$ cat config.mk
export PLATFORM = ihp-sg13g2
export DESIGN_NAME = hams_merge2
export DESIGN_NICKNAME = d
export VERILOG_FILES = /design/src/rtl/hams_pkg.sv /design/src/rtl/hams_merge_outreg.sv /design/src/rtl/hams_merge2.sv
export SDC_FILE = /design/constraint.sdc
export NUM_CORES = 1
export LEC_CHECK = 0
export BUFFER_PORTS_ARGS = -buffer_cell sg13g2_buf_2
export CAP_MARGIN = 5
export CORE_UTILIZATION = 45
export DETAILED_ROUTE_END_ITERATION = 12
export PLACE_DENSITY = 0.74
export SLEW_MARGIN = 20
export SYNTH_ARGS = -nofsm -noshare
export SYNTH_HDL_FRONTEND = slang
export SYNTH_HIERARCHICAL = 1
export SYNTH_SLANG_ARGS = --single-unit
$ cat constraint.sdc
create_clock -name clk -period 4.5 [get_ports clk]
set_input_delay 0.675 -clock clk [delete_from_list [all_inputs] [get_ports clk]]
set_output_delay 0.675 -clock clk [all_outputs]
set_load 0.01 [all_outputs]
$ cat src/rtl/hams_pkg.sv
`default_nettype none
// +----------------------------------------------------------------------------+
// | Package     : hams_pkg                                                     |
// | Description : Shared types and constants for the HAMS merge tree.          |
// |               hams_merge_st_e - merge node state (MERGE / DRAIN_A /        |
// |               DRAIN_B); HAMS_DATA_W - default key width.                   |
// | Revision    : 1.0 - initial release                                        |
// +----------------------------------------------------------------------------+
package hams_pkg;

  localparam int HAMS_DATA_W = 32;

  typedef enum logic [1:0] {
    MERGE   = 2'd0,
    DRAIN_A = 2'd1,
    DRAIN_B = 2'd2
  } hams_merge_st_e;

endpackage
`default_nettype wire

$ cat src/rtl/hams_merge_outreg.sv
`default_nettype none
// +----------------------------------------------------------------------------+
// | Module      : hams_merge_outreg                                            |
// | Description : Registered valid/ready output stage shared by the HAMS       |
// |               merge levels. Loads whenever the register is empty or the    |
// |               downstream accepts (load = !vld | rdy).                      |
// | Ports       : clk, rst_n      - clock, async active-low reset              |
// |               ld_vld_i        - an input element is consumed this cycle    |
// |               ld_data_i/last  - element to load                            |
// |               m_rdy_i         - downstream ready                           |
// |               load_o          - register may take a new element            |
// |               m_vld_o/data/last - registered output                        |
// | Revision    : 1.0 - initial release                                        |
// +----------------------------------------------------------------------------+
module hams_merge_outreg
  import hams_pkg::*;
#(
  parameter int DATA_W = HAMS_DATA_W
) (
  input  logic              clk,
  input  logic              rst_n,
  input  logic              ld_vld_i,
  input  logic [DATA_W-1:0] ld_data_i,
  input  logic              ld_last_i,
  input  logic              m_rdy_i,
  output logic              load_o,
  output logic              m_vld_o,
  output logic [DATA_W-1:0] m_data_o,
  output logic              m_last_o
);

  logic              vld_q, vld_d;
  logic [DATA_W-1:0] data_q, data_d;
  logic              last_q, last_d;

  assign load_o = !vld_q | m_rdy_i;

  // Data and last only change on a real load, so they hold while stalled
  // and keep their old value (harmlessly) once the register drains.
  always_comb begin
    vld_d  = vld_q;
    data_d = data_q;
    last_d = last_q;
    if (load_o) begin
      vld_d = ld_vld_i;
      if (ld_vld_i) begin
        data_d = ld_data_i;
        last_d = ld_last_i;
      end
    end
  end

  always_ff @(posedge clk or negedge rst_n) begin
    if (!rst_n) begin
      vld_q  <= 1'b0;
      data_q <= '0;
      last_q <= 1'b0;
    end else begin
      vld_q  <= vld_d;
      data_q <= data_d;
      last_q <= last_d;
    end
  end

  assign m_vld_o  = vld_q;
  assign m_data_o = data_q;
  assign m_last_o = last_q;

endmodule
`default_nettype wire

$ cat src/rtl/hams_merge2.sv
`default_nettype none
// +----------------------------------------------------------------------------+
// | Module      : hams_merge2                                                  |
// | Description : Two-way streaming merge node. Merges one sorted run from A   |
// |               and one from B (each closed by a last flag) into a single    |
// |               sorted run on M, one element per cycle when M is not stalled.|
// | Ports       : clk, rst_n              - clock, async active-low reset      |
// |               a_vld_i/a_data_i/a_last_i, a_rdy_o - input stream A          |
// |               b_vld_i/b_data_i/b_last_i, b_rdy_o - input stream B          |
// |               m_vld_o/m_data_o/m_last_o, m_rdy_i - merged output (regd)    |
// | Revision    : 1.0 - initial release                                        |
// +----------------------------------------------------------------------------+
module hams_merge2
  import hams_pkg::*;
#(
  parameter int DATA_W    = HAMS_DATA_W,
  parameter bit ASCENDING = 1'b1
) (
  input  logic              clk,
  input  logic              rst_n,
  input  logic              a_vld_i,
  input  logic [DATA_W-1:0] a_data_i,
  input  logic              a_last_i,
  output logic              a_rdy_o,
  input  logic              b_vld_i,
  input  logic [DATA_W-1:0] b_data_i,
  input  logic              b_last_i,
  output logic              b_rdy_o,
  output logic              m_vld_o,
  output logic [DATA_W-1:0] m_data_o,
  output logic              m_last_o,
  input  logic              m_rdy_i
);

  hams_merge_st_e    state_q;
  logic              sel_a;
  logic              load;
  logic              a_take;
  logic              b_take;
  logic [DATA_W-1:0] ld_data;
  logic              ld_last;

  // Ties select A so equal keys keep their A-before-B order (stable merge).
  generate
    if (ASCENDING) begin : g_asc
      assign sel_a = (a_data_i <= b_data_i);
    end else begin : g_desc
      assign sel_a = (a_data_i >= b_data_i);
    end
  endgenerate

  // Readiness is gated by load, so a stalled M register blocks both inputs.
  always_comb begin
    a_rdy_o = 1'b0;
    b_rdy_o = 1'b0;
    ld_last = 1'b0;
    case (state_q)
      MERGE: begin
        a_rdy_o = load & a_vld_i & b_vld_i & sel_a;
        b_rdy_o = load & a_vld_i & b_vld_i & !sel_a;
      end
      DRAIN_A: begin
        a_rdy_o = load;
        ld_last = a_last_i;
      end
      DRAIN_B: begin
        b_rdy_o = load;
        ld_last = b_last_i;
      end
      default: begin
        a_rdy_o = 1'b0;
        b_rdy_o = 1'b0;
      end
    endcase
  end

  assign a_take  = a_vld_i & a_rdy_o;
  assign b_take  = b_vld_i & b_rdy_o;
  assign ld_data = a_take ? a_data_i : b_data_i;

  // The last element of one run flips to draining the other run; the last
  // element of the drained run closes the pair and reopens MERGE.
  always_ff @(posedge clk or negedge rst_n) begin
    if (!rst_n) begin
      state_q <= MERGE;
    end else begin
      case (state_q)
        MERGE: begin
          if (a_take && a_last_i) begin
            state_q <= DRAIN_B;
          end else if (b_take && b_last_i) begin
            state_q <= DRAIN_A;
          end
        end
        DRAIN_A: begin
          if (a_take && a_last_i) begin
            state_q <= MERGE;
          end
        end
        DRAIN_B: begin
          if (b_take && b_last_i) begin
            state_q <= MERGE;
          end
        end
        default: state_q <= MERGE;
      endcase
    end
  end

  hams_merge_outreg #(
    .DATA_W (DATA_W)
  ) u_outreg (
    .clk       (clk),
    .rst_n     (rst_n),
    .ld_vld_i  (a_take | b_take),
    .ld_data_i (ld_data),
    .ld_last_i (ld_last),
    .m_rdy_i   (m_rdy_i),
    .load_o    (load),
    .m_vld_o   (m_vld_o),
    .m_data_o  (m_data_o),
    .m_last_o  (m_last_o)
  );

endmodule
`default_nettype wire

# ---- Yosys cells after proc, flatten, opt, wreduce, memory -nomap -nowiden
# Index checks and enable logic that the tools add are counted.
dict set report totals {
  ff_bits 36
  out_inout_bits 36
  elab_cells 34
}
dict set report classes {
  magnitude_cmp 1
  eq_ne 5
  n_mux 9
  bitwise_logic 8
  reduce_logical 7
}
# operator n
set op_table {}
lappend op_table {{$le 32x32->1} 1}
lappend op_table {{$mux 32} 1}
lappend op_table {{$mux 2} 4}
lappend op_table {{$and 1x1->1} 6}
lappend op_table {{$pmux 1 s2} 3}
lappend op_table {{$pmux 2 s3} 1}
lappend op_table {{$ne 2x2->1 const B} 2}
lappend op_table {{$ne 3x3->1 const B} 1}
lappend op_table {{$reduce_and 3->1} 1}
lappend op_table {{$eq 2x1->1 const B} 1}
lappend op_table {{$eq 2x2->1 const B} 1}
lappend op_table {{$logic_and 1x1->1} 2}
lappend op_table {{$logic_not 1->1} 2}
lappend op_table {{$logic_not 2->1} 1}
lappend op_table {{$or 1x1->1} 2}
lappend op_table {{$reduce_and 2->1} 1}

# ---- Depth between registers and ports, before layout
# Gate-level depths: netlist of the first run.
dict set report logic_depth {
  word_depth 11
  ltp_mapped 13
  depth_no_buf 10
}

# ---- Cells and area by module
# Netlist of the first run, hierarchy kept.
# module n_inst cells_each area_each_um2
set by_module_without_submodules {}
lappend by_module_without_submodules {hams_merge2 1 201 2431.2}
lappend by_module_without_submodules {hams_merge_outreg 1 73 2375.0}

# ---- Least setup slack after synthesis of the first run
# OpenSTA, ideal clock, no wires.
dict set report synth_timing {
  path_type {input-to-output}
  start {in b_data_i[15]}
  end {out b_rdy_o}
  arrival_time_ns 1.760
  t_required_ns 3.825
  setup_slack_ns 2.065
  path_stages 8
  cell_sequence {xor2_1 -> nor4_2 -> nand4_1 -> o21ai_1 -> a221oi_1 -> o21ai_1 -> nand3_1 -> a21oi_1}
}
dict set report synth_via {
  elab_chain_cells 4
}
# element line_no
set synth_lines {}
lappend synth_lines {{start, declared} hams_merge2.sv:26} ;# input logic [DATA_W-1:0] b_data_i,
lappend synth_lines {{$le 32x32->1} hams_merge2.sv:46} ;# assign sel_a = (a_data_i <= b_data_i);
lappend synth_lines {{$logic_not 1->1} hams_merge2.sv:60} ;# b_rdy_o = load & a_vld_i & b_vld_i & !sel_a;
lappend synth_lines {{$and 1x1->1} hams_merge2.sv:60}
lappend synth_lines {{$pmux 1 s2} hams_merge2.sv:57} ;# case (state_q)
lappend synth_lines {{end, declared} hams_merge2.sv:28} ;# output logic b_rdy_o,
# No other way between the ends.

# ---- Final worst setup path of the first run
dict set report layout_timing {
  start {in a_data_i[15]}
  end {reg u_outreg.data_q[6] (netlist: u_outreg/m_data_o[6])}
}
dict set report layout_via {
  elab_chain_cells 7
}
# element line_no
set layout_lines {}
lappend layout_lines {{start, declared} hams_merge2.sv:22} ;# input logic [DATA_W-1:0] a_data_i,
lappend layout_lines {{$le 32x32->1 *} hams_merge2.sv:46}
lappend layout_lines {{$logic_not 1->1} hams_merge2.sv:60}
lappend layout_lines {{$and 1x1->1} hams_merge2.sv:60}
lappend layout_lines {{$pmux 1 s2} hams_merge2.sv:57}
lappend layout_lines {{$and 1x1->1} hams_merge2.sv:78} ;# assign b_take = b_vld_i & b_rdy_o;
lappend layout_lines {{$or 1x1->1} hams_merge2.sv:115} ;# .ld_vld_i (a_take | b_take),
lappend layout_lines {{$reduce_and 2->1 (no source line)} -}
lappend layout_lines {{end signal, assigned} hams_merge_outreg.sv:60} ;# data_q <= data_d;
lappend layout_lines {{end, declared} hams_merge_outreg.sv:33} ;# logic [DATA_W-1:0] data_q, data_d;
# Every way passes the cells marked *; elsewhere a longest branch is shown, timed or not.
# A chain may end at the register's enable or synchronous reset.

==> results.json, run 1 <==
{
  "status": "completed",
  "via_per_inst": 5.78,
  "num-fill-cells": 584,
  "synth_seq_area_share": 0.367,
  "ys.flop_type": "dfrbpq_1",
  "hold_viol": 0,
  "slew_violations": 0,
  "clockRootBuffer": "buf_4",
  "ys_ff_latch": 36,
  "power.total_mw": 1.23,
  "n_antenna_cell": 0,
  "finalWirelength_um": 10800,
  "fin_crit_ps": 2930,
  "wl_per_cell_um": 27.1,
  "num_vias": 2310,
  "crit_type": "in -> reg",
  "grt_pass1_wl_um": 16800,
  "cts_buffers": 9,
  "clock_latency_ps": 240,
  "layout-area-overhead-vs-synth_pct": 20.7,
  "dr_wl_metal3_um": 4530,
  "timing.rr.end": "u_outreg/m_data_o[31]$_DFFE_PN0P_",
  "dieWidth_um": 138,
  "synth_top_cell_area_share": 0.367,
  "nWellTaps": 0,
  "synth_area_leaders": "dfrbpq_1 37%, mux2_1 22%, xor2_1 4.2%",
  "rsz0062_at_grt": "false",
  "grt.total_usage": 0.0793,
  "worst_pin_slew_ps": 333,
  "maxCapViolations": 0,
  "first_pass_iters": 4,
  "io_pins": 107,
  "start_util": 0.476,
  "drv_fanout": 0,
  "syn-cell-area_um2": 4810,
  "design_area_um2": 5800,
  "synth.distinct_cells": 30,
  "die_h_um": 138,
  "postCtsHoldBufs": 0,
  "grt_overflow": 0,
  "hold_class": "reg -> reg",
  "setup_viol": 0,
  "synth_nets": 345,
  "clock_path_buffers": 2,
  "power.density_nw_per_um2": 212,
  "cts.sinks": 36,
  "synth.most_common_cell": "mux2_1",
  "gp_congestion": 0.533,
  "max_freq_mhz": 341,
  "place_hpwl_um": 9130,
  "crit_chain": "buf_2 -> xor2_1 -> nor4_2 -> nand4_1 -> o21ai_1 -> a221oi_1 -> o21ai_1 -> o21ai_1 -> a21o_1 -> nand2_2 -> buf_1 -> buf_1 -> mux2_1",
  "reg2reg_slack_ps": 2470,
  "io_buffers": 106,
  "ys_top_cells_by_count": "59 x mux2_1, 36 x dfrbpq_1, 21 x nor2b_1, 16 x inv_1, 15 x nand2b_1",
  "grt_max_degree": 9,
  "layout-drive-gt1-share": 0.315,
  "critPathArrivalTime_ps": 3060,
  "p_leak_nw": 298,
  "reg2reg_from": "u_outreg/m_vld_o$_DFFE_PN0P_",
  "core_um2": 10100,
  "cts_max_level": 3,
  "crit_required_ps": 4620,
  "ff2ff_path_depth": 9,
  "max_stage_delay_ps": 290,
  "crit_end": "u_outreg/m_data_o[6]$_DFFE_PN0P_",
  "antenna_left": 0,
  "final_nets": 469,
  "start_kind": "primary input",
  "dr_wl_metal4_um": 88,
  "fin_setup_tns_ps": 0,
  "post-synth-top-area-cell": "dfrbpq_1",
  "drc": 0,
  "crit_slowest_cell": "buf_1",
  "end_kind": "register",
  "startpoint": "a_data_i[15]",
  "finalCritPeriodShare": 0.652,
  "worst_path_most_repeated_cell": "o21ai_1",
  "cts.clk_slew.worst_paths_ps": 50,
  "relSlewSlack": 0.867,
  "cts_tree": "done",
  "drt_iter0_drc": 136,
  "cp_max_fo": 8,
  "whs_ps": 318,
  "dieArea_um2": 19100,
  "post-cts-setup-buffers": 0,
  "placedInstanceArea_um2": 5650,
  "wl_metal2_um": 6230,
  "num_rows": 26,
  "finClkSkew_ps": 11.3,
  "grt_pass1_vias": 2461,
  "yosysWarnings": 4,
  "avgSynthCellArea_um2": 17.5,
  "antenna_found_initial": 0,
  "syn_inst": 274,
  "postCtsResizedCells": 0,
  "ir_worst_vdd_mv": 2.67
}
## registers in the layout, indices dropped and copies added (netlist names)
signal / flops
u_outreg/m_data_o: 32
u_outreg/m_vld_o: 1
state_q: 2
u_outreg/m_last_o: 1
## routing by layer
layer,up-vias,GRT usage,part of all wire
Metal3,21,0.117,0.42
Metal1,1245,-,-
Metal4,0,0.00121,0.0081
Metal2,1044,0.211,0.57
Metal5,-,0,0
## power breakdown
group / total (mW) / switching (mW) / internal (mW)
Clock: 0.157 / 0.0809 / 0.0759
Combinational: 0.385 / 0.160 / 0.226
Sequential: 0.686 / 0.0522 / 0.634
## layout by cell type (no fill, tap or decap)
cell type  Yosys  routed
a21o_1         4       4
buf_1          0      14
buf_4          1       9
or3_2          2       2
nor2b_1       21      21
nand2_2        1       1
o21ai_1       13      13
xor2_1        14      14
a22oi_1        2       2
or2_1          1       1
nor4_2         1       1
mux2_2         6       6
nor4_1         6       6
nand2b_1      15      15
dfrbpq_1      36      36
and2_1         4       4
mux2_1        59      59
nand3b_1       3       3
and3_1         1       1
nor3_1         8       8
a221oi_1       7       7
a21oi_1        6       6
nand2_1       12      12
nand4_1        5       5
nor2_1        11      11
nand2b_2       1       1
nand3_1        7       7
inv_1         16      20
xnor2_1        5       5
buf_2          0     106
## final cells by class
cell class / count / area, um^2 / area share
Inverter: 16 / 87.1 / 0.0150
Multi-Input combinational cell: 215 / 2730 / 0.471
Clock buffer: 9 / 131 / 0.0225
Clock inverter: 4 / 21.8 / 0.00375
Sequential cell: 36 / 1760 / 0.304
Timing Repair Buffer: 120 / 1060 / 0.183
## critical path, delay by kind of cell
family          cells  cell delay (ps)
compound gates      5              980
buf+inv             3              580
simple gates        3              480
mux                 1              230
xor+xnor            1              100
## metrics by stage
| step | utilization | cells | setup slack [ps] |
|---|---|---|---|
| floorplan | - | 274 | 2070 |
| CTS | 0.575 | 400 | 1540 |
| detailed placement | 0.559 | 387 | 1290 |
| global placement | 0.559 | 387 | 1430 |
| global route | 0.575 | 400 | 1370 |
| finish | 0.575 | 400 | 1570 |
## cell families after synthesis
logic type	after synthesis	share of synthesized area
AND/OR/NAND/NOR	99	0.192
AO/OA/AOI/OAI	32	0.0721
multiplexers	65	0.248
XOR/XNOR	19	0.0574
buffers and inverters	23	0.0642
flip-flops	36	0.367
## worst min-delay path by stage
stage	slack [ps]	cells after the start	endpoint	from
after floorplan	310	2	state_q[1]$_DFFE_PN0P_	state_q[1]$_DFFE_PN0P_
after global placement	310	1	u_outreg/m_data_o[19]$_DFFE_PN0P_	u_outreg/m_data_o[19]$_DFFE_PN0P_
after detailed placement	310	1	u_outreg/m_data_o[15]$_DFFE_PN0P_	u_outreg/m_data_o[15]$_DFFE_PN0P_
after CTS	320	1	u_outreg/m_data_o[15]$_DFFE_PN0P_	u_outreg/m_data_o[15]$_DFFE_PN0P_
after global routing	330	1	u_outreg/m_data_o[18]$_DFFE_PN0P_	u_outreg/m_data_o[18]$_DFFE_PN0P_
final	320	1	u_outreg/m_data_o[18]$_DFFE_PN0P_	u_outreg/m_data_o[18]$_DFFE_PN0P_
(Power assumes the default switching activity.)
==> inputs of run 2 (changes only) <==
==> constraint.sdc (replaced) <==
create_clock -name clk -period 2.8 [get_ports clk]
set_input_delay 0.42 -clock clk [delete_from_list [all_inputs] [get_ports clk]]
set_output_delay 0.42 -clock clk [all_outputs]
set_load 0.01 [all_outputs]
==> results.json, run 2 (synthesized netlist as in run 1, its figures left out) <==
{
  "status": "completed",
  "antenna_found_initial": 0,
  "start_kind": "primary input",
  "finalCritPeriodShare": 0.830,
  "drv_fanout": 0,
  "largest_register_ffs": 32,
  "fin_crit_ps": 2330,
  "io_buffers": 106,
  "reg2reg_from": "u_outreg/m_vld_o$_DFFE_PN0P_",
  "layout-drive-gt1-share": 0.322,
  "nWellTaps": 0,
  "rsz0062_at_grt": "false",
  "postCtsHoldBufs": 0,
  "place_hpwl_um": 8650,
  "dr_wl_metal3_um": 4390,
  "grt_pass1_wl_um": 16000,
  "grt.total_usage": 0.0742,
  "via_per_inst": 5.67,
  "drc": 0,
  "num_vias": 2273,
  "grt_max_degree": 9,
  "dr_wl_metal4_um": 91,
  "dieArea_um2": 19100,
  "clockRootBuffer": "buf_4",
  "grtUsagemetal3": 0.111,
  "timing.rr.end": "u_outreg/m_data_o[1]$_DFFE_PN0P_",
  "n_antenna_cell": 0,
  "postCtsResizedCells": 0,
  "final_cell_mix": "107 x buf_2, 59 x mux2_1, 36 x dfrbpq_1, 21 x nor2b_1, 20 x inv_1",
  "p_leak_nw": 296,
  "hp-start": "u_outreg/m_data_o[12]$_DFFE_PN0P_",
  "io_pins": 107,
  "crit_slowest_cell": "buf_1",
  "max_stage_delay_ps": 250,
  "maxCapViolations": 0,
  "setup_viol": 0,
  "drt_iter0_drc": 126,
  "hold_viol": 0,
  "cts.sinks": 36,
  "wl_metal2_um": 5750,
  "die_h_um": 138,
  "crit_required_ps": 2910,
  "first_pass_iters": 4,
  "worst_pin_slew_ps": 315,
  "cp_max_fo": 8,
  "startpoint": "b_data_i[12]",
  "whs_endpoint": "u_outreg/m_data_o[12]$_DFFE_PN0P_",
  "fin_setup_tns_ps": 0,
  "relSlewSlack": 0.874,
  "gp_congestion": 0.530,
  "power.density_nw_per_um2": 337,
  "reg2reg_slack_ps": 1170,
  "finClkSkew_ps": 10.6,
  "clock_latency_ps": 230,
  "ff2ff_path_depth": 8,
  "dieWidth_um": 138,
  "end_kind": "register",
  "grt_pass1_vias": 2502,
  "ir_worst_vdd_mv": 3.64,
  "busiest_layer": "Metal2",
  "slew_violations": 0,
  "clock_path_buffers": 2,
  "crit_type": "in -> reg",
  "critPathArrivalTime_ps": 2440,
  "max_freq_mhz": 430,
  "final_nets": 470,
  "whs_path_depth": 1,
  "multi_input_area_um2": 2730,
  "metal2_usage": 0.197,
  "cts_buffers": 9,
  "wl_per_cell_um": 25.5,
  "final-seq-area_um2": 1760,
  "num_rows": 26,
  "metal4_usage": 0,
  "grt_overflow": 0,
  "post-cts-setup-buffers": 0,
  "power.total_mw": 1.97,
  "hold_class": "reg -> reg",
  "cts.clk_slew.worst_paths_ps": 40,
  "cts_tree": "done",
  "layout_commonest_cell": "buf_2",
  "num-fill-cells": 586,
  "finalWirelength_um": 10200,
  "layout-area-overhead-vs-synth_pct": 21.4,
  "antenna_left": 0,
  "cts_max_level": 3,
  "crit_chain": "buf_2 -> xor2_1 -> nor3_1 -> nand4_1 -> nor4_1 -> nand3b_1 -> o21ai_1 -> o21ai_1 -> buf_1 -> buf_1 -> mux2_2 -> mux2_1",
  "start_util": 0.476,
  "core_um2": 10100
}
## run 2: how the worst max path moves through the flow
stage / slack [ps] / depth (start not counted) / endpoint
6_report: 470 / 12 / u_outreg/m_data_o[1]$_DFFE_PN0P_
5_1_grt: 260 / 12 / u_outreg/m_data_o[1]$_DFFE_PN0P_
4_1_cts: 460 / 12 / u_outreg/m_data_o[1]$_DFFE_PN0P_
3_5_place_dp: 220 / 12 / u_outreg/m_data_o[1]$_DFFE_PN0P_
3_3_place_gp: 260 / 12 / u_outreg/m_data_o[0]$_DFFE_PN0P_
2_1_floorplan: 630 / 13 / u_outreg/m_data_o[0]$_DFFE_PN0P_
## run 2: layout make-up
type | count | area share
inverters | 16 | 0.0149
clock buffers | 9 | 0.0224
repair buffers | 121 | 0.188
multi-input cells | 215 | 0.469
clock inverters | 4 | 0.00373
flip-flops and latches | 36 | 0.302
## run 2: power by group
group	internal, mW	switching [mW]
Sequential	1.02	0.0791
Combinational	0.370	0.252
Clock	0.122	0.126
Total	1.51	0.457
## run 2: worst max-delay path: cells and delay by family
family / cells / cell delay, ps
mux: 2 / 350
simple gates: 4 / 740
buf+inv: 3 / 500
xor+xnor: 1 / 100
compound gates: 2 / 320
## run 2: per-layer routing
metal / vias to the layer above / share of wire
Metal1: 1253 / -
Metal2: 1000 / 0.56
Metal3: 20 / 0.43
Metal4: 0 / 0.0089
Metal5: - / 0
## run 2: metrics by stage
stage / std cells / hold WS (ps) / utilization / area (um^2) / worst slack (ps)
detailed placement: 388 / 309 / 0.563 / 5680 / 218
CTS: 401 / 322 / 0.578 / 5830 / 459
floorplan: 274 / 308 / - / 4810 / 633
finish: 401 / 316 / 0.578 / 5830 / 475
global placement: 388 / 308 / 0.563 / 5680 / 259
global route: 401 / 329 / 0.578 / 5830 / 262
==> inputs of run 3 (changes only) <==
--- a/config.mk
+++ b/config.mk
@@ -9,7 +9,7 @@
 export CAP_MARGIN = 5
 export CORE_UTILIZATION = 45
 export DETAILED_ROUTE_END_ITERATION = 12
-export PLACE_DENSITY = 0.74
+export PLACE_DENSITY = 0.76
 export SLEW_MARGIN = 20
 export SYNTH_ARGS = -nofsm -noshare
 export SYNTH_HDL_FRONTEND = slang
==> constraint.sdc (replaced) <==
create_clock -name clk -period 1.9 [get_ports clk]
set_input_delay 0.285 -clock clk [delete_from_list [all_inputs] [get_ports clk]]
set_output_delay 0.285 -clock clk [all_outputs]
set_load 0.01 [all_outputs]
==> results.json, run 3 (synthesized netlist as in run 1, its figures left out) <==
{
  "status": "finished with violations",
  "failed_checks": "negative setup slack",
  "reg2reg_from": "u_outreg/m_vld_o$_DFFE_PN0P_",
  "io_pins": 107,
  "grt.total_usage": 0.0833,
  "postCtsHoldBufs": 0,
  "layout-drive-gt1-share": 0.300,
  "dr_wl_metal3_um": 4670,
  "clockRootBuffer": "buf_4",
  "power.density_nw_per_um2": 451,
  "ir_worst_vdd_mv": 6.42,
  "final_nets": 549,
  "hp-start": "a_vld_i",
  "nWellTaps": 0,
  "finClkSkew_ps": 5.81,
  "maxCapViolations": 0,
  "p_sw_uw": 708,
  "cts.sinks": 36,
  "worst_pin_slew_ps": 224,
  "reg2reg_slack_ps": 460,
  "start_util": 0.476,
  "first_pass_iters": 4,
  "finalCritPeriodShare": 1.01,
  "switching_share": 0.235,
  "wl_per_cell_um": 24.2,
  "combPwrFrac": 0.340,
  "fin_crit_ps": 1920,
  "hold_viol": 0,
  "layout-area-overhead-vs-synth_pct": 38.7,
  "max_stage_delay_ps": 190,
  "wl_metal2_um": 6660,
  "final_cell_mix": "107 x buf_2, 79 x buf_1, 59 x mux2_1, 36 x dfrbpq_1",
  "grt_overflow": 0,
  "max_freq_mhz": 522,
  "clock_path_buffers": 2,
  "drt_iter0_drc": 185,
  "dr_wl_metal4_um": 273,
  "path_buf_inv": 3,
  "critPathArrivalTime_ps": 2020,
  "drc": 0,
  "p_leak_nw": 263,
  "place_hpwl_um": 9710,
  "end_kind": "register",
  "antenna_found_initial": 0,
  "cts.clk_slew.worst_paths_ps": 40,
  "dieArea_um2": 19100,
  "clock_power_share": 0.121,
  "finalWorstSetupSlack_ps": -16.9,
  "rsz0062_at_grt": "true",
  "grt_max_degree": 9,
  "dieWidth_um": 138,
  "clock_latency_ps": 220,
  "grt_pass1_wl_um": 18000,
  "layout_commonest_cell": "buf_2",
  "crit_type": "in -> reg",
  "cts_buffers": 9,
  "crit_required_ps": 2000,
  "cpLargestDelayFamily": "compound AO/OA/AOI/OAI gates",
  "hold_class": "in -> reg",
  "num_vias": 2676,
  "via_per_inst": 5.58,
  "start_kind": "primary input",
  "num_rows": 26,
  "drv_fanout": 0,
  "n_antenna_cell": 0,
  "cts_max_level": 3,
  "grt_pass1_vias": 2781,
  "slew_violations": 0,
  "gp_congestion": 0.541,
  "die_h_um": 138,
  "whs_ps": 290,
  "cts_tree": "done",
  "core_um2": 10100,
  "power.total_mw": 3.01,
  "antenna_left": 0,
  "internal_power_mw": 2.30,
  "setup_viol": 21,
  "timing.rr.end": "u_outreg/m_data_o[9]$_DFFE_PN0P_",
  "finalWirelength_um": 11600,
  "cp_max_fo": 7,
  "io_buffers": 106,
  "whs_endpoint": "state_q[0]$_DFFE_PN0P_",
  "crit_chain": "buf_16 -> xor2_1 -> nor4_2 -> nand4_1 -> o21ai_1 -> a221oi_1 -> o21ai_1 -> buf_1 -> a21o_1 -> a21o_1 -> nand2_2 -> buf_1 -> mux2_1",
  "crit_slowest_cell": "nand4_1",
  "relSlewSlack": 0.911,
  "whs_path_depth": 3,
  "ff2ff_path_depth": 9,
  "power_frac_seq": 0.539,
  "largest_register_ffs": 32
}
==> run 3: changes by cell type in the layout (fill, tap and decap cells not counted), moves of 2 or more <==
cell	change
buf_1	+67
buf_16	+3
buf_4	+2
nor3_1	-2
nor3_2	+2
buf_8	+7
==> run 3: metrics by stage <==
step                worst slack (ps)  instances  instance area, um^2  utilization  TNS, ps
finish                         -16.9        480                 6670        0.660     -161
global route                    -113        480                 6670        0.660    -3140
CTS                            -9.95        478                 6580        0.652    -16.4
detailed placement              -221        462                 6340        0.628    -6400
global placement                -140        462                 6340        0.628    -3630
floorplan                      -97.6        274                 4820            -    -3010
==> run 3: worst register-to-register path, stage delays in order (launching register included) <==
cell and delay [ps]:
dfrbpq_1 190, nand2b_2 70, nor2b_1 160, nand3_1 160
o21ai_1 160, buf_2 130, buf_8 100, buf_16 80
mux2_1 160, mux2_1 110
==> run 3: final cells by class <==
cell class                      instances  area [um^2]
Fill cell                             520         3430
Multi-Input combinational cell        215         2750
Timing Repair Buffer                  200         1910
Sequential cell                        36         1760
Clock buffer                            9          131
Inverter                               16         87.1
Clock inverter                          4         21.8
==> run 3: how the worst max path moves through the flow <==
| stage | startpoint | end | depth (start not counted) |
|---|---|---|---|
| after floorplan | a_data_i[14] | u_outreg/m_data_o[0]$_DFFE_PN0P_ | 13 |
| after global placement | a_data_i[14] | u_outreg/m_data_o[15]$_DFFE_PN0P_ | 13 |
| after detailed placement | a_data_i[14] | u_outreg/m_data_o[15]$_DFFE_PN0P_ | 13 |
| after CTS | a_data_i[14] | b_rdy_o | 11 |
| after global routing | a_data_i[0] | u_outreg/m_data_o[17]$_DFFE_PN0P_ | 15 |
| final | a_data_i[15] | u_outreg/m_data_o[11]$_DFFE_PN0P_ | 13 |
==> run 3: what timing repair did <==
item                       4_1_cts  5_1_grt
setup buffers                    3        2
setup endpoints to repair        2       35
pin swaps                        6        9
resized for setup                6        7
==> run 3: power groups by stage <==
stage               clock network, mW  logic [mW]  registers, mW
detailed placement                  0        1.01           1.64
global placement                    0       0.992           1.64
CTS                             0.373        1.02           1.63
global route                    0.416        1.11           1.66
finish                          0.363        1.02           1.62
floorplan                           0       0.480           1.68
==> run 3: routing by layer <==
metal   vias to the layer above  track usage  share of wire
Metal1                     1411            -              -
Metal2                     1210        0.228           0.57
Metal3                       55        0.119           0.40
Metal4                        0     0.000727          0.024
Metal5                        -            0              0
